<file path="config.mk">
export PLATFORM = asap7
export DESIGN_NAME = imem_loader_flat
export DESIGN_NICKNAME = d
export VERILOG_FILES = /design/src/rtl/imem_loader_pkg.sv /design/src/rtl/imem_loader_if.sv /design/src/rtl/imem_word_packer.sv /design/src/rtl/imem_loader.sv /design/src/flat_wrapper.sv
export SDC_FILE = /design/constraint.sdc
export NUM_CORES = 1
export LEC_CHECK = 0
export BUFFER_PORTS_ARGS = -buffer_cell BUFx2_ASAP7_75t_R
export CAP_MARGIN = 20
export CELL_PAD_IN_SITES_DETAIL_PLACEMENT = 1
export CELL_PAD_IN_SITES_GLOBAL_PLACEMENT = 1
export CORE_ASPECT_RATIO = 1.2
export CORE_MARGIN = 2.5
export CORE_UTILIZATION = 49
export CORNER = TC
export CTS_CLUSTER_SIZE = 20
export DETAILED_ROUTE_END_ITERATION = 6
export PLACE_DENSITY_LB_ADDON = 0.1
export SYNTH_ARGS = -nofsm -noshare
export SYNTH_HDL_FRONTEND = slang
export SYNTH_SLANG_ARGS = --single-unit
export TNS_END_PERCENT = 30
</file>
<file path="constraint.sdc">
# times in ps, capacitances in fF
create_clock -name clk -period 950 [get_ports clk]
set_input_delay 190 -clock clk [delete_from_list [all_inputs] [get_ports clk]]
set_output_delay 190 -clock clk [all_outputs]
set_load 0.5 [all_outputs]
</file>
<file path="src/rtl/imem_loader_pkg.sv">
// imem_loader_pkg: shared types and constants for the boot-time instruction memory loader
package imem_loader_pkg;
  localparam int IMEM_DEPTH_WORDS = 256;
  localparam int XLEN_WIDTH = 32;
  typedef enum logic [1:0] {LOAD_LEN, LOAD_DATA, LOAD_SUM, DONE} loader_state_t;
endpackage

</file>
<file path="src/rtl/imem_loader_if.sv">
// imem_loader_if: UART byte input, restart, memory write port and status outputs of the loader
//   master: loader side (consumes rx/restart, drives memory port and status)
//   slave : system side (drives rx/restart, observes memory port and status)
interface imem_loader_if
  import imem_loader_pkg::*;
#(
  parameter int DEPTH_WORDS = IMEM_DEPTH_WORDS
);
  localparam int WL = $clog2(DEPTH_WORDS) + 1;
  logic                  restart;
  logic                  rx_valid;
  logic [7:0]            rx_data;
  logic                  mem_we;
  logic [XLEN_WIDTH-1:0] mem_addr;
  logic [XLEN_WIDTH-1:0] mem_wdata;
  logic                  mem_sel;
  logic                  cpu_hold;
  logic                  load_done;
  logic                  load_error;
  logic [WL-1:0]         words_loaded;
  modport master (
    input  restart, rx_valid, rx_data,
    output mem_we, mem_addr, mem_wdata, mem_sel, cpu_hold, load_done, load_error, words_loaded
  );
  modport slave (
    output restart, rx_valid, rx_data,
    input  mem_we, mem_addr, mem_wdata, mem_sel, cpu_hold, load_done, load_error, words_loaded
  );
endinterface

</file>
<file path="src/rtl/imem_word_packer.sv">
// imem_word_packer: assembles 4 bytes little-endian into a 32-bit word
//   clk, reset      : clock, async active-high reset
//   i_clear         : restarts the byte count at byte 0
//   i_valid, i_data : incoming byte
//   o_word_valid    : combinational, high while the 4th byte of a group is presented
//   o_word          : packed word, valid with o_word_valid
module imem_word_packer (
  input  logic        clk,
  input  logic        reset,
  input  logic        i_clear,
  input  logic        i_valid,
  input  logic [7:0]  i_data,
  output logic        o_word_valid,
  output logic [31:0] o_word
);
  logic [1:0]  r_cnt;
  logic [31:0] r_word;
  always_ff @(posedge clk or posedge reset) begin
    if (reset) begin
      r_cnt  <= '0;
      r_word <= '0;
    end else if (i_clear) begin
      r_cnt <= '0;
    end else if (i_valid) begin
      r_cnt  <= r_cnt + 2'd1;
      r_word <= {i_data, r_word[31:8]};
    end
  end
  // bytes shift in from the top, so after three bytes r_word[31:8] holds {b2,b1,b0}
  assign o_word_valid = i_valid && r_cnt == 2'd3;
  assign o_word       = {i_data, r_word[31:8]};
endmodule

</file>
<file path="src/rtl/imem_loader.sv">
// imem_loader: boot loader writing a UART byte image (length word + data words) into instruction memory
//   clk, reset : clock, async active-high reset
//   bus        : imem_loader_if.master (restart, rx byte stream, memory write port, hold/select, status)
//   Optional checksum word after the data: define IMEM_LOADER_CHECKSUM_EN
module imem_loader
  import imem_loader_pkg::*;
#(
  parameter int DEPTH_WORDS = IMEM_DEPTH_WORDS
) (
  input  logic             clk,
  input  logic             reset,
  imem_loader_if.master    bus
);
  localparam int WL = $clog2(DEPTH_WORDS) + 1;
`ifdef IMEM_LOADER_CHECKSUM_EN
  localparam loader_state_t W_TAIL = LOAD_SUM;
`else
  localparam loader_state_t W_TAIL = DONE;
`endif
  loader_state_t         r_state, w_next;
  logic [31:0]           r_n, r_idx;
  logic                  r_we, r_sel, r_hold, r_done, r_err;
  logic [XLEN_WIDTH-1:0] r_addr, r_wdata;
  logic [WL-1:0]         r_cnt;
  logic                  w_wv, w_clear;
  logic [31:0]           w_word;
`ifdef IMEM_LOADER_CHECKSUM_EN
  logic [31:0]           r_sum;
`endif
  imem_word_packer u_packer (
    .clk          (clk),
    .reset        (reset),
    .i_clear      (w_clear),
    .i_valid      (bus.rx_valid && r_state != DONE),
    .i_data       (bus.rx_data),
    .o_word_valid (w_wv),
    .o_word       (w_word)
  );
  always_comb begin
    w_next = r_state;
    if (bus.restart) w_next = LOAD_LEN;
    else if (w_wv) begin
      case (r_state)
        LOAD_LEN:  w_next = w_word == 32'd0 ? W_TAIL : LOAD_DATA;
        LOAD_DATA: w_next = r_idx == r_n - 32'd1 ? W_TAIL : LOAD_DATA;
        LOAD_SUM:  w_next = DONE;
        default:   w_next = r_state;
      endcase
    end
  end
  // the byte counter restarts on every state entry and on restart
  assign w_clear = bus.restart || w_next != r_state;
  always_ff @(posedge clk or posedge reset) begin
    if (reset) begin
      r_state <= LOAD_LEN;
      r_n     <= '0;
      r_idx   <= '0;
      r_we    <= 1'b0;
      r_addr  <= '0;
      r_wdata <= '0;
      r_sel   <= 1'b1;
      r_hold  <= 1'b1;
      r_done  <= 1'b0;
      r_err   <= 1'b0;
      r_cnt   <= '0;
`ifdef IMEM_LOADER_CHECKSUM_EN
      r_sum   <= '0;
`endif
    end else begin
      r_state <= w_next;
      r_we    <= 1'b0;
      if (bus.restart) begin
        r_idx  <= '0;
        r_cnt  <= '0;
        r_done <= 1'b0;
        r_err  <= 1'b0;
        r_sel  <= 1'b1;
        r_hold <= 1'b1;
`ifdef IMEM_LOADER_CHECKSUM_EN
        r_sum  <= '0;
`endif
      end else if (r_state == DONE) begin
        // release lands one edge after DONE entry, i.e. after the final write pulse
        r_sel  <= 1'b0;
        r_hold <= 1'b0;
        r_done <= 1'b1;
      end else if (w_wv) begin
        if (r_state == LOAD_LEN) begin
          r_n   <= w_word;
          r_idx <= '0;
          if (w_word > 32'(DEPTH_WORDS)) r_err <= 1'b1;
`ifdef IMEM_LOADER_CHECKSUM_EN
          r_sum <= '0;
`endif
        end else if (r_state == LOAD_DATA) begin
          r_idx <= r_idx + 32'd1;
          if (r_idx < 32'(DEPTH_WORDS)) begin
            r_we    <= 1'b1;
            r_addr  <= {r_idx[29:0], 2'b00};
            r_wdata <= w_word;
            r_cnt   <= r_cnt + WL'(1);
          end
`ifdef IMEM_LOADER_CHECKSUM_EN
          r_sum <= r_sum + w_word;
`endif
        end
`ifdef IMEM_LOADER_CHECKSUM_EN
        else if (r_state == LOAD_SUM && w_word != r_sum) r_err <= 1'b1;
`endif
      end
    end
  end
  assign bus.mem_we       = r_we;
  assign bus.mem_addr     = r_addr;
  assign bus.mem_wdata    = r_wdata;
  assign bus.mem_sel      = r_sel;
  assign bus.cpu_hold     = r_hold;
  assign bus.load_done    = r_done;
  assign bus.load_error   = r_err;
  assign bus.words_loaded = r_cnt;
endmodule

</file>
<file path="src/flat_wrapper.sv">
// flat-port wrapper written by rule: the top's interface ports become plain ports
module imem_loader_flat import imem_loader_pkg::*;
#(
  parameter int DEPTH_WORDS = IMEM_DEPTH_WORDS
)
  (clk, reset, bus_restart, bus_rx_valid, bus_rx_data, bus_mem_we, bus_mem_addr, bus_mem_wdata, bus_mem_sel, bus_cpu_hold, bus_load_done, bus_load_error, bus_words_loaded);
  imem_loader_if #(.DEPTH_WORDS(DEPTH_WORDS)) bus_i ();
  input  logic clk;
  input  logic reset;
  input wire logic [$bits(bus_i.restart)-1:0] bus_restart;
  input wire logic [$bits(bus_i.rx_valid)-1:0] bus_rx_valid;
  input wire logic [$bits(bus_i.rx_data)-1:0] bus_rx_data;
  output wire logic [$bits(bus_i.mem_we)-1:0] bus_mem_we;
  output wire logic [$bits(bus_i.mem_addr)-1:0] bus_mem_addr;
  output wire logic [$bits(bus_i.mem_wdata)-1:0] bus_mem_wdata;
  output wire logic [$bits(bus_i.mem_sel)-1:0] bus_mem_sel;
  output wire logic [$bits(bus_i.cpu_hold)-1:0] bus_cpu_hold;
  output wire logic [$bits(bus_i.load_done)-1:0] bus_load_done;
  output wire logic [$bits(bus_i.load_error)-1:0] bus_load_error;
  output wire logic [$bits(bus_i.words_loaded)-1:0] bus_words_loaded;
  assign bus_i.restart = bus_restart;
  assign bus_i.rx_valid = bus_rx_valid;
  assign bus_i.rx_data = bus_rx_data;
  assign bus_mem_we = bus_i.mem_we;
  assign bus_mem_addr = bus_i.mem_addr;
  assign bus_mem_wdata = bus_i.mem_wdata;
  assign bus_mem_sel = bus_i.mem_sel;
  assign bus_cpu_hold = bus_i.cpu_hold;
  assign bus_load_done = bus_i.load_done;
  assign bus_load_error = bus_i.load_error;
  assign bus_words_loaded = bus_i.words_loaded;
  imem_loader #(.DEPTH_WORDS(DEPTH_WORDS)) u_core (.clk(clk), .reset(reset), .bus(bus_i));
endmodule
</file>
<file path="asap7_excerpts/config.mk">
# Some lines of asap7/config.mk
# A value set with ?= is a default, which the design's own settings replace.
export DONT_USE_CELLS          = *x1p*_ASAP7* *xp*_ASAP7*
export DONT_USE_CELLS          += SDF* ICG*
export PLACE_DENSITY ?= 0.60
export MIN_ROUTING_LAYER       ?= M2
export MIN_CLK_ROUTING_LAYER   ?= M4
export MAX_ROUTING_LAYER       ?= M7
</file>
<file path="asap7_excerpts/tech.lef">
# Some lines of asap7/lef/asap7_tech_1x_201209.lef
LAYER M2
  TYPE ROUTING ;
  DIRECTION HORIZONTAL ;
  WIDTH 0.018 ;
  PITCH 0.045 0.036 ;
END M2
LAYER M3
  TYPE ROUTING ;
  DIRECTION VERTICAL ;
  PITCH 0.036 ;
  WIDTH 0.018 ;
END M3
LAYER M4
  TYPE ROUTING ;
  DIRECTION HORIZONTAL ;
  PITCH 0.048 ;
  WIDTH 0.024 ;
END M4
LAYER M5
  TYPE ROUTING ;
  DIRECTION VERTICAL ;
  PITCH 0.048 ;
  WIDTH 0.024 ;
END M5
LAYER M6
  TYPE ROUTING ;
  DIRECTION HORIZONTAL ;
  PITCH 0.064 ;
  WIDTH 0.032 ;
END M6
LAYER M7
  TYPE ROUTING ;
  DIRECTION VERTICAL ;
  PITCH 0.064 ;
  WIDTH 0.032 ;
  TYPE ROUTING ;
  DIRECTION VERTICAL ;
END M7
# Some lines of asap7/lef/asap7sc7p5t_28_R_1x_220121a.lef
SITE asap7sc7p5t
  CLASS CORE ;
  SIZE 0.054 BY 0.270 ;
END asap7sc7p5t
</file>
<file path="asap7_excerpts/setRC.tcl">
# Some lines of asap7/setRC.tcl
# kohm/um and fF/um, for estimates until the routed wires are extracted.
set_layer_rc -layer M2 -resistance 4.62311E-02 -capacitance 1.84542E-01
set_layer_rc -layer M3 -resistance 3.63251E-02 -capacitance 1.53955E-01
set_layer_rc -layer M4 -resistance 2.03083E-02 -capacitance 1.89434E-01
set_layer_rc -layer M5 -resistance 1.93005E-02 -capacitance 1.71593E-01
set_layer_rc -layer M6 -resistance 1.18619E-02 -capacitance 1.76146E-01
set_layer_rc -layer M7 -resistance 1.25311E-02 -capacitance 1.47030E-01
set_wire_rc -signal -resistance 3.23151E-02 -capacitance 1.73323E-01
set_wire_rc -clock -resistance 5.13971E-02 -capacitance 1.44549E-01
</file>
<file path="asap7_excerpts/cells.lib">
/* An excerpt, not the whole library; the values are those that the flow read. Cells: for some kinds
   of gate, the type with the most total area after synthesis of run 1. It also covers part of the
   worst setup path after layout of run 1. Delay tables are given for some arcs of that path, cut to
   the rows and columns near its slews and loads. Of an arc's conditions, only those that set its
   delay on the path are kept. The other tables are samples, cut to their first index points. All
   files have the units and conditions of the first. Other cells, attributes and tables are omitted.
   */
/* asap7/lib/NLDM/asap7sc7p5t_AO_RVT_TT_nldm_211120.lib.gz */
library (asap7sc7p5t_AO_RVT_TT_nldm_211120) {
  delay_model : table_lookup;
  capacitive_load_unit (1,ff);
  leakage_power_unit : "1pW";
  time_unit : "1ps";
  voltage_unit : "1V";
  nom_temperature : 25;
  nom_voltage : 0.7;
  operating_conditions (PVT_0P7V_25C) {
    process : 1;
    temperature : 25;
    voltage : 0.7;
  }
  lu_table_template (delay_template_7x7_x1) {
    variable_1 : input_net_transition;
    variable_2 : total_output_net_capacitance;
  }
  cell (AO21x2_ASAP7_75t_R) {
    area : 0.10206;
    pin (Y) {
      direction : output;
      function : "(A1 * A2) + (B)";
      max_capacitance : 92.16;
      timing () {
        related_pin : "A2";
        timing_sense : positive_unate;
        timing_type : combinational;
        cell_rise (delay_template_7x7_x1) {
          index_1 ("80, 160, 320");
          index_2 ("1.44, 2.88, 5.76");
          values ( \
            "37.2741, 41.0506, 47.4901", \
            "46.685, 50.6891, 57.2501", \
            "58.9256, 63.477, 70.4115" \
          );
        }
      }
    }
    pin (A1) {
      direction : input;
      capacitance : 0.556339;
      rise_capacitance : 0.556339;
      fall_capacitance : 0.548766;
    }
    pin (A2) {
      direction : input;
      capacitance : 0.5718;
      rise_capacitance : 0.5718;
      fall_capacitance : 0.571398;
    }
    pin (B) {
      direction : input;
      capacitance : 0.572446;
      rise_capacitance : 0.565206;
      fall_capacitance : 0.572446;
    }
  }
}
/* asap7/lib/NLDM/asap7sc7p5t_OA_RVT_TT_nldm_211120.lib.gz */
library (asap7sc7p5t_OA_RVT_TT_nldm_211120) {
  cell (OA21x2_ASAP7_75t_R) {
    area : 0.10206;
    leakage_power () {
      value : 177.822;
    }
    pin (Y) {
      direction : output;
      function : "(A1 * B) + (A2 * B)";
      max_capacitance : 92.16;
    }
    pin (A1) {
      direction : input;
      capacitance : 0.554684;
      rise_capacitance : 0.547145;
      fall_capacitance : 0.554684;
    }
    pin (A2) {
      direction : input;
      capacitance : 0.584891;
      rise_capacitance : 0.583924;
      fall_capacitance : 0.584891;
    }
    pin (B) {
      direction : input;
      capacitance : 0.572654;
      rise_capacitance : 0.572654;
      fall_capacitance : 0.565111;
    }
  }
}
/* asap7/lib/NLDM/asap7sc7p5t_SEQ_RVT_TT_nldm_220123.lib */
library (asap7sc7p5t_SEQ_RVT_TT_nldm_220123) {
  power_lut_template (passive_power_template_7x1) {
    variable_1 : input_transition_time;
  }
  cell (DFFASRHQNx1_ASAP7_75t_R) {
    area : 0.37908;
    leakage_power () {
      value : 288.555;
    }
    pin (QN) {
      direction : output;
      function : "IQN";
      max_capacitance : 46.08;
    }
    pin (CLK) {
      direction : input;
      capacitance : 0.462899;
      rise_capacitance : 0.462899;
      fall_capacitance : 0.461096;
      internal_power () {
        when : "(!D * !RESETN * !SETN * !QN)";
        rise_power (passive_power_template_7x1) {
          index_1 ("5, 10, 20");
          values ( \
            "0.267014, 0.264108, 0.259228" \
          );
        }
      }
    }
    pin (D) {
      direction : input;
      capacitance : 0.561679;
      rise_capacitance : 0.561679;
      fall_capacitance : 0.558755;
    }
    pin (RESETN) {
      direction : input;
      capacitance : 0.73979;
      rise_capacitance : 0.73979;
      fall_capacitance : 0.737324;
    }
    pin (SETN) {
      direction : input;
      capacitance : 1.07945;
      rise_capacitance : 1.07724;
      fall_capacitance : 1.07945;
    }
    ff (IQN,IQNN) {
      clear : "!SETN";
      clocked_on : "CLK";
      next_state : "!D";
      preset : "!RESETN";
    }
  }
}
/* asap7/lib/NLDM/asap7sc7p5t_SIMPLE_RVT_TT_nldm_211120.lib.gz */
library (asap7sc7p5t_SIMPLE_RVT_TT_nldm_211120) {
  lu_table_template (delay_template_7x7_x1) {
    variable_1 : input_net_transition;
    variable_2 : total_output_net_capacitance;
  }
  power_lut_template (power_template_7x7_x1) {
    variable_1 : input_transition_time;
    variable_2 : total_output_net_capacitance;
  }
  cell (AND4x1_ASAP7_75t_R) {
    area : 0.10206;
    pin (Y) {
      direction : output;
      function : "(A * B * C * D)";
      max_capacitance : 46.08;
      timing () {
        related_pin : "A";
        timing_sense : positive_unate;
        timing_type : combinational;
        cell_rise (delay_template_7x7_x1) {
          index_1 ("40, 80, 160");
          index_2 ("5.76, 11.52");
          values ( \
            "58.8428, 82.0134", \
            "66.5194, 89.9489", \
            "77.1649, 100.572" \
          );
        }
      }
    }
    pin (A) {
      direction : input;
      capacitance : 0.59462;
      rise_capacitance : 0.593463;
      fall_capacitance : 0.59462;
    }
    pin (B) {
      direction : input;
      capacitance : 0.552521;
      rise_capacitance : 0.552521;
      fall_capacitance : 0.541169;
    }
    pin (C) {
      direction : input;
      capacitance : 0.549304;
      rise_capacitance : 0.549304;
      fall_capacitance : 0.53609;
    }
    pin (D) {
      direction : input;
      capacitance : 0.567779;
      rise_capacitance : 0.567779;
      fall_capacitance : 0.554802;
    }
  }
  cell (OR5x1_ASAP7_75t_R) {
    area : 0.11664;
    pin (Y) {
      direction : output;
      function : "(A) + (B) + (C) + (D) + (E)";
      max_capacitance : 46.08;
      timing () {
        related_pin : "B";
        timing_sense : positive_unate;
        timing_type : combinational;
        cell_fall (delay_template_7x7_x1) {
          index_1 ("10, 20");
          index_2 ("0.72, 1.44");
          values ( \
            "41.3453, 45.8883", \
            "43.4673, 48.015" \
          );
        }
      }
    }
    pin (A) {
      direction : input;
      capacitance : 0.516661;
      rise_capacitance : 0.516661;
      fall_capacitance : 0.515297;
    }
    pin (B) {
      direction : input;
      capacitance : 0.469667;
      rise_capacitance : 0.458156;
      fall_capacitance : 0.469667;
    }
    pin (C) {
      direction : input;
      capacitance : 0.468006;
      rise_capacitance : 0.456165;
      fall_capacitance : 0.468006;
    }
    pin (D) {
      direction : input;
      capacitance : 0.468636;
      rise_capacitance : 0.457041;
      fall_capacitance : 0.468636;
    }
    pin (E) {
      direction : input;
      capacitance : 0.505944;
      rise_capacitance : 0.493509;
      fall_capacitance : 0.505944;
    }
  }
  cell (XNOR2x2_ASAP7_75t_R) {
    area : 0.16038;
    leakage_power () {
      value : 236.537;
    }
    pin (Y) {
      direction : output;
      function : "(A * B) + (!A * !B)";
      max_capacitance : 92.16;
      timing () {
        related_pin : "B";
        timing_sense : negative_unate;
        timing_type : combinational;
        when : "!A";
        cell_fall (delay_template_7x7_x1) {
          index_1 ("10, 20");
          index_2 ("1.44, 2.88");
          values ( \
            "35.6131, 39.2336", \
            "38.2382, 41.883" \
          );
        }
      }
      internal_power () {
        related_pin : "B";
        when : "!A";
        rise_power (power_template_7x7_x1) {
          index_1 ("5, 10");
          index_2 ("1.44, 2.88, 5.76");
          values ( \
            "0.489691, 0.497529, 0.505231", \
            "0.485732, 0.493245, 0.500665" \
          );
        }
      }
    }
    pin (A) {
      direction : input;
      capacitance : 0.972655;
      rise_capacitance : 0.968393;
      fall_capacitance : 0.972655;
    }
    pin (B) {
      direction : input;
      capacitance : 0.940348;
      rise_capacitance : 0.940348;
      fall_capacitance : 0.83577;
    }
  }
}
</file>
# Cells and area after synthesis of run 1, for the excerpt's cell types
[synth_cell_usage] lib_cell="DFFASRHQNx1" n=167 total_area_um2=63.306
[synth_cell_usage] lib_cell="XNOR2x2" n=52 total_area_um2=8.340
[synth_cell_usage] lib_cell="OA21x2" n=58 total_area_um2=5.919
[synth_cell_usage] lib_cell="AND4x1" n=31 total_area_um2=3.164
[synth_cell_usage] lib_cell="OR5x1" n=10 total_area_um2=1.166
[synth_cell_usage] lib_cell="AO21x2" n=2 total_area_um2=0.204
[synth_cell_usage] lib_cell="other types (24)" n=511 total_area_um2=43.434
[synth_cell_usage] lib_cell="all cells" n=831 total_area_um2=125.534

# Worst setup path after layout of run 1, arc by arc
# Loads are pin plus wire capacitance. Wire resistance can move a delay away from a plain table lookup.
[layout_launch] kind="reg-to-reg" launch_clk_at_ps=84.6
[layout_path_arcs] lib_cell="DFFASRHQNx1" pins="CLK -> QN" edges="rise -> rise" wire_delay_in_ps=0.0 input_transition_ps=16.4 fanout=6 load_fF=5.20 arc_delay_ps=80.0 out_arrival_ps=164.7
[layout_path_arcs] lib_cell="AND4x1" pins="A -> Y" edges="rise -> rise" wire_delay_in_ps=0.4 input_transition_ps=60.7 fanout=8 load_fF=6.21 arc_delay_ps=64.2 out_arrival_ps=229.2
[layout_path_arcs] lib_cell="AND4x1" pins="B -> Y" edges="rise -> rise" wire_delay_in_ps=0.9 input_transition_ps=64.0 fanout=8 load_fF=7.10 arc_delay_ps=68.1 out_arrival_ps=298.2
[layout_path_arcs] lib_cell="AND5x1" pins="D -> Y" edges="rise -> rise" wire_delay_in_ps=1.5 input_transition_ps=72.1 fanout=1 load_fF=1.01 arc_delay_ps=50.6 out_arrival_ps=350.3
[layout_path_arcs] lib_cell="XNOR2x2" pins="B -> Y" edges="rise -> fall" wire_delay_in_ps=0.0 input_transition_ps=19.9 fanout=1 load_fF=1.06 arc_delay_ps=37.2 out_arrival_ps=387.5
[layout_path_arcs] lib_cell="OR4x1" pins="A -> Y" edges="fall -> fall" wire_delay_in_ps=0.2 input_transition_ps=10.6 fanout=1 load_fF=0.74 arc_delay_ps=32.8 out_arrival_ps=420.5
[layout_path_arcs] lib_cell="OR5x1" pins="B -> Y" edges="fall -> fall" wire_delay_in_ps=0.1 input_transition_ps=13.9 fanout=1 load_fF=0.54 arc_delay_ps=41.1 out_arrival_ps=461.6
[layout_path_arcs] lib_cell="OR5x1" pins="D -> Y" edges="fall -> fall" wire_delay_in_ps=0.0 input_transition_ps=14.5 fanout=1 load_fF=1.42 arc_delay_ps=51.1 out_arrival_ps=512.7
[layout_path_arcs] lib_cell="BUFx3" pins="A -> Y" edges="fall -> fall" wire_delay_in_ps=0.3 input_transition_ps=21.6 fanout=26 load_fF=20.10 arc_delay_ps=39.3 out_arrival_ps=552.3
[layout_path_arcs] lib_cell="NAND2x2" pins="B -> Y" edges="fall -> rise" wire_delay_in_ps=10.0 input_transition_ps=63.2 fanout=24 load_fF=24.36 arc_delay_ps=73.6 out_arrival_ps=635.9
[layout_path_arcs] lib_cell="AO21x2" pins="A2 -> Y" edges="rise -> rise" wire_delay_in_ps=6.6 input_transition_ps=143.4 fanout=1 load_fF=0.69 arc_delay_ps=42.7 out_arrival_ps=685.2
[layout_path_end] arrival_time_ps=685.2 t_required_ps=1015.6 slack_ps=330.4

==> out/results.tsv, run 1 <==
stage	metric	value	unit
outcome	outcome	finished clean	
placement	Place WS	309	ps
final_layout	share of cells above drive strength 1	30.4	%
drt	drt total wl	2.73	mm
global_routing	largest net degree at the start of global routing	100	
synthesis	flops & latches, synth	167	
pwr	total power	0.428	mW
pwr	worst IR drop on VDD	1.07	mV
run	maxcap violations	0	
worst_hold_path	Hold Startpoint	u_core.bus.load_done	
sta	Slew HR	33.8	%
final_layout	most frequent cells in the layout	DFFASRHQNx1 (167), TIEHIx1 (167), INVx1 (99)	
critical_path	CP Launch Point	u_core.r_n[0]	
sta	Fin Setup TNS	0	ps
placement	Post-Place Cell Area	140	sq um
sta	fin worst setup slack	330	ps
drt	Via density	6.84	
placement	routability cong.	0.540	
pwr	Logic pwr share	14.4	%
critical_path	worst reg2reg setup slack	330	ps
clock_network	Clock Latency Late Sink	87	ps
sta	Final setup viols	0	
final_layout	Antenna Cells	0	
drt	DRC	0	
clock_network	Worst-path clk slew	18	ps
final_layout	fillcell total	1818	
final_layout	NumNets Final	1074	
synthesis	Post-Syn Area	126	sq um
sta	final hold vios	0	
synthesis	post-synth top area cell	DFFASRHQNx1	
sta	hold_ws	59.0	ps
critical_path	Setup crit start kind	flop	
synthesis	synth warn	1	
placement	Final HPWL DP	2.04	mm
pwr	Psw	0.137	mW
critical_path	CP Class	flop to flop	
floorplanning	Rows	64	
floorplanning	initial core utilization	50.0	%
clock_network	cts bufs inserted	17	
pwr	clock share of power	42.2	%
global_routing	Total GRT Usage	7.49	%
synthesis	Seq/Total Area, Yosys	50.4	%
placement	placed instance count	1171	
clock_network	clock sink count	167	
critical_path	crit end category	flop	
final_layout	Final Cell Area	145	sq um
synthesis	Syn Inst Count	831	
critical_path	data required time at the worst endpoint	1016	ps
synthesis	syn_area_per_cell	0.151	sq um
clock_network	H-Tree Depth	4	
sta	Worst Tran Pin Value	212	ps
global_routing	global-route wire length before repair	4.24	mm
synthesis	Synth area leaders	DFFASRHQNx1 (50%), XNOR2x2 (6.6%), OA21x2 (4.7%)	
worst_hold_path	Hold Crit Class	flop to flop	
critical_path	Crit Path Max Fanout	26	
clock_network	TritonCTS clock tree	built	
sta	Setup Skew	7.04	ps
clock_network	post_cts resized	0	
drt	Initial DRC Count	167	
pwr	Cell Pwr Density	2950	nW/um^2
global_routing	vias in the first global route	7706	
sta	Final min period	620	ps
final_layout	final std cells w/o fill	1203	
drt	Routed M2 length	1.00	mm
sta	fin crit share	65.2	%
clock_network	number of hold buffers added after cts	0	
drt	Avg WL per Cell	2.27	um
clock_network	Root Driver	BUFx4	
floorplanning	Core ar.	251	sq um
final_layout	area grow syn2layout	15.5	%
sta	fin. max-slew vios	0	
pwr	Reg power frac	43.4	%
floorplanning	Die ar.	442	sq um
critical_path	Crit Reg-Reg Startpoint	u_core.r_n[0]	
drt	Pre-antenna DRT Iters	4	
synthesis	area fraction of the dominant cell type after synthesis	50.4	%
pwr	Pint	0.291	mW
placement	I/O Buffers	87	
global_routing	total gr overflow	0	
sta	RSZ-0062 raised after global routing	false	
sta	Peak Freq	1.61	GHz
synthesis	Synth cell types	30	
drt	antenna viol nets, final	0	
drt	M4 WL	245	um
floorplanning	Die Span Y	22.5	um
final_layout	fin util	57.8	%
clock_network	maximum clock path buffer count	2	
floorplanning	die width	19.6	um
drt	M3 wirelength from detailed routing	1.41	mm
pwr	sw frac	32.1	%
clock_network	Post-CTS Setup Inserts	0	
critical_path	critical path data arrival time	685	ps
floorplanning	I/O Pins	90	
pwr	P_leak	112	nW
drt	via count	8227	
[area by class of cell]
cell class	instances	area, sq um	area share (%)
inverters	101	4.48	3.09
well taps	128	3.73	2.57
multi-input cells	514	53.8	37.1
clock inverters	7	0.919	0.634
repair buffers	92	6.90	4.76
clock buffers	25	4.49	3.10
tie cells	169	7.39	5.10
flip-flops and latches	167	63.3	43.7
[critical path: stages (launching register included)]
cell	delay, ps
DFFASRHQNx1	80
AND4x1	64
AND4x1	68
AND5x1	51
XNOR2x2	37
OR4x1	33
OR5x1	41
OR5x1	51
BUFx3	39
NAND2x2	74
AO21x2	43
[flip-flops by register name, indices dropped and copies added (netlist names)]
name / count
u_core.r_idx: 32
u_core.bus.mem_addr: 30
u_core.bus.mem_we: 1
u_core.bus.load_done: 1
u_core.u_packer.r_word: 24
u_core.bus.mem_wdata: 32
u_core.bus.words_loaded: 9
u_core.bus.mem_sel: 1
u_core.r_n: 32
u_core.u_packer.r_cnt: 2
u_core.bus.load_error: 1
u_core.r_state: 2
[kinds of logic after synthesis]
family	share of synthesized area [%]
AND/OR/NAND/NOR	23.1
flip-flops	50.4
buffers and inverters	6.68
AO/OA/AOI/OAI	11.6
XOR/XNOR	8.05
other	0.0697
[worst paths after layout]
check	cells past startpoint	to
min	1	u_core.bus.load_done
max in group asynchronous	3	u_core.bus.mem_wdata[22]
max	10	u_core.u_packer.r_word[24]
min in group asynchronous	2	u_core.bus.mem_addr[6]
max reg2reg	10	u_core.u_packer.r_word[24]
min reg2reg	1	u_core.bus.load_done
[power by group through the flow]
stage / sequential, mW / combinational [mW] / clock [mW]
5_1_grt: 0.187 / 0.0651 / 0.189
3_3_place_gp: 0.189 / 0.0608 / 0
2_1_floorplan: 0.181 / 0.0605 / 0
4_1_cts: 0.186 / 0.0617 / 0.183
3_5_place_dp: 0.189 / 0.0616 / 0
6_report: 0.186 / 0.0617 / 0.181
[metal layers]
| metal | vias to the layer above | track usage, % | part of all wire [%] |
|---|---|---|---|
| M1 | 3042 | - | - |
| M2 | 4746 | 15.8 | 37 |
| M3 | 377 | 15.6 | 52 |
| M4 | 62 | 3.18 | 9.0 |
| M5 | 0 | 1.83 | 2.7 |
| M6 | 0 | 0 | 0 |
| M7 | - | 0 | 0 |
[synthesized netlist by cell type (all sizes together)]
library cell	n
NAND2	65
AND4	31
TIEHI	1
AO22	1
AO21	15
NOR2	13
OR5	10
OR2	15
BUF	47
OA211	3
OR3	35
TIELO	1
OAI21	15
NAND3	1
INV	101
AOI21	44
AND2	59
AND5	13
DFFASRHQN	167
OA21	58
AND3	58
XOR2	11
XNOR2	52
OR4	15
Power figures use the tool's default switching activity.
==> run 2: changes to the inputs <==
--- a/config.mk
+++ b/config.mk
@@ -11,7 +11,7 @@
 export CELL_PAD_IN_SITES_GLOBAL_PLACEMENT = 1
 export CORE_ASPECT_RATIO = 1.2
 export CORE_MARGIN = 2.5
-export CORE_UTILIZATION = 49
+export CORE_UTILIZATION = 44
 export CORNER = TC
 export CTS_CLUSTER_SIZE = 20
 export DETAILED_ROUTE_END_ITERATION = 6
==> constraint.sdc (replaced) <==
# times in ps, capacitances in fF
create_clock -name clk -period 510 [get_ports clk]
set_input_delay 102 -clock clk [delete_from_list [all_inputs] [get_ports clk]]
set_output_delay 102 -clock clk [all_outputs]
set_load 0.5 [all_outputs]
==> run 2 against run 1 <==
First-iteration DRC count decreased by 10%. Global-route usage is 0.18 points lower. Clock power is 87% higher. Wire length grew 6.4%. Non-clock buffer count up 51. Clock skew shrank 0.62 ps. Sequential cell count did not move. Sequential power increased by 77%. Combinational power grew to 2.5 times the previous value. Critical endpoint is now u_core.u_packer.r_word[23]. Highest routed layer unchanged.
==> out/results.tsv, run 2 (synthesis gave the netlist of run 1 again) <==
stage	metric	value	unit
sta	fin. max-slew vios	0	
drt	antenna viol nets, final	0	
global_routing	total gr overflow	0	
final_layout	NumNets Final	1126	
floorplanning	Rows	67	
floorplanning	Die ar.	480	sq um
drt	Avg WL per Cell	2.31	um
final_layout	fin util	54.2	%
clock_network	number of hold buffers added after cts	0	
placement	routability cong.	0.548	
drt	drt total wl	2.91	mm
critical_path	Crit path max-delay family	simple AND/OR/NAND/NOR gates	
critical_path	Slowest-stage cell, CP	OR5x2	
critical_path	most frequent CP cell	AND4x1	
sta	Worst Tran Pin Value	233	ps
pwr	worst IR drop on VDD	2.82	mV
critical_path	critical path data arrival time	560	ps
critical_path	largest stage delay on the critical path	73	ps
final_layout	fillcell total	1941	
sta	final hold vios	0	
clock_network	Root Driver	BUFx4	
critical_path	cell count along the critical path	11	
final_layout	area grow syn2layout	19.8	%
floorplanning	Core ar.	277	sq um
pwr	Cell Pwr Density	5470	nW/um^2
sta	fin crit share	97.0	%
sta	Fin Setup TNS	0	ps
pwr	sw frac	34.5	%
run	maxcap violations	0	
final_layout	share of cells above drive strength 1	33.7	%
clock_network	cts bufs inserted	17	
pwr	Pint	0.539	mW
sta	RSZ-0062 raised after global routing	false	
critical_path	Setup crit start kind	flop	
pwr	total power	0.824	mW
placement	Post-Place Cell Area	144	sq um
floorplanning	initial core utilization	45.2	%
outcome	outcome	finished clean	
pwr	P_leak	122	nW
sta	Final setup viols	0	
clock_network	H-Tree Depth	4	
global_routing	vias in the first global route	7975	
sta	Setup Skew	6.42	ps
drt	via count	8448	
clock_network	TritonCTS clock tree	built	
critical_path	crit end category	flop	
clock_network	maximum clock path buffer count	2	
drt	Via density	6.70	
global_routing	largest net degree at the start of global routing	81	
floorplanning	die width	20.4	um
floorplanning	Die Span Y	23.5	um
critical_path	Worst R2R Path Depth	11	
critical_path	CP Class	flop to flop	
floorplanning	I/O Pins	90	
clock_network	Clock Latency Late Sink	87	ps
sta	Final min period	495	ps
drt	Pre-antenna DRT Iters	3	
critical_path	critical path cell sequence	BUFx3, AND4x1, AND4x1, AND4x1, XNOR2x2, OR4x1, OR5x1, OR5x2, BUFx6f, AND3x1, AOI21x1	
critical_path	Crit Path Max Fanout	15	
final_layout	Final Cell Area	150	sq um
critical_path	data required time at the worst endpoint	575	ps
clock_network	clock sink count	167	
placement	placed instance count	1225	
pwr	Psw	0.284	mW
drt	DRC	0	
placement	Final HPWL DP	2.22	mm
worst_hold_path	Hold Crit Class	input pin to asynchronous set/reset pin	
sta	Slew HR	27.3	%
final_layout	Antenna Cells	0	
clock_network	Worst-path clk slew	19	ps
pwr	clock share of power	41.1	%
critical_path	CP Buf/Inv Count	2	
placement	I/O Buffers	87	
pwr	Logic pwr share	19.0	%
global_routing	Total GRT Usage	7.31	%
final_layout	final std cells w/o fill	1261	
global_routing	global-route wire length before repair	4.46	mm
pwr	Reg power frac	39.9	%
drt	Initial DRC Count	150	
final_layout	most frequent cells in the layout	DFFASRHQNx1 (167), TIEHIx1 (167), INVx1 (99)	
sta	Peak Freq	2.02	GHz
-- run 2: through the flow --
| stage | setup WS, ps | hold WS (ps) |
|---|---|---|
| global placement | 16.0 | 59.0 |
| floorplan | 11.9 | 56.4 |
| CTS | 4.33 | 40.8 |
| finish | 15.2 | 37.5 |
| detailed placement | 11.0 | 59.2 |
| global route | 6.51 | 38.8 |
-- run 2: path summary, 6_finish.rpt --
check                                             end                  from  slack (ps)
max                        u_core.u_packer.r_word[23]         u_core.r_n[8]          15
min                                  u_core.r_idx[20]                 reset          37
max reg2reg                u_core.u_packer.r_word[23]         u_core.r_n[8]          15
min reg2reg                      u_core.bus.load_done  u_core.bus.load_done          59
max in group asynchronous    u_core.bus.mem_wdata[29]                 reset         322
min in group clk           u_core.u_packer.r_word[31]        bus_rx_data[7]          44
-- run 2: layer usage --
| layer | up-vias | routed length [um] | GRT usage, % |
|---|---|---|---|
| M1 | 3147 | - | - |
| M2 | 4896 | 1080 | 15.2 |
| M3 | 340 | 1490 | 15.4 |
| M4 | 65 | 243 | 2.66 |
| M5 | 0 | 97 | 2.24 |
| M6 | 0 | 0 | 0 |
| M7 | - | 0 | 0 |
-- run 2: power by group through the flow --
stage / clock network [mW] / logic (mW) / registers [mW]
floorplan: 0 / 0.113 / 0.336
global placement: 0 / 0.154 / 0.335
detailed placement: 0 / 0.155 / 0.336
CTS: 0.343 / 0.156 / 0.329
global route: 0.355 / 0.164 / 0.331
finish: 0.338 / 0.157 / 0.329
-- run 2: final cells by class --
class	instances	area (sq um)	share of cell area, %
timing repair buffer	143	11.7	7.78
multi-input combinational	515	53.9	35.8
sequential	167	63.3	42.1
tie	169	7.39	4.91
inverter	101	4.48	2.98
clock buffer	18	3.57	2.37
tap	134	3.91	2.60
clock inverter	14	2.19	1.45
-- run 2: what timing repair did --
action / CTS / global route
endpoints found under the setup margin: 0 / 22
gates resized for setup: 0 / 2
setup buffers: 0 / 3
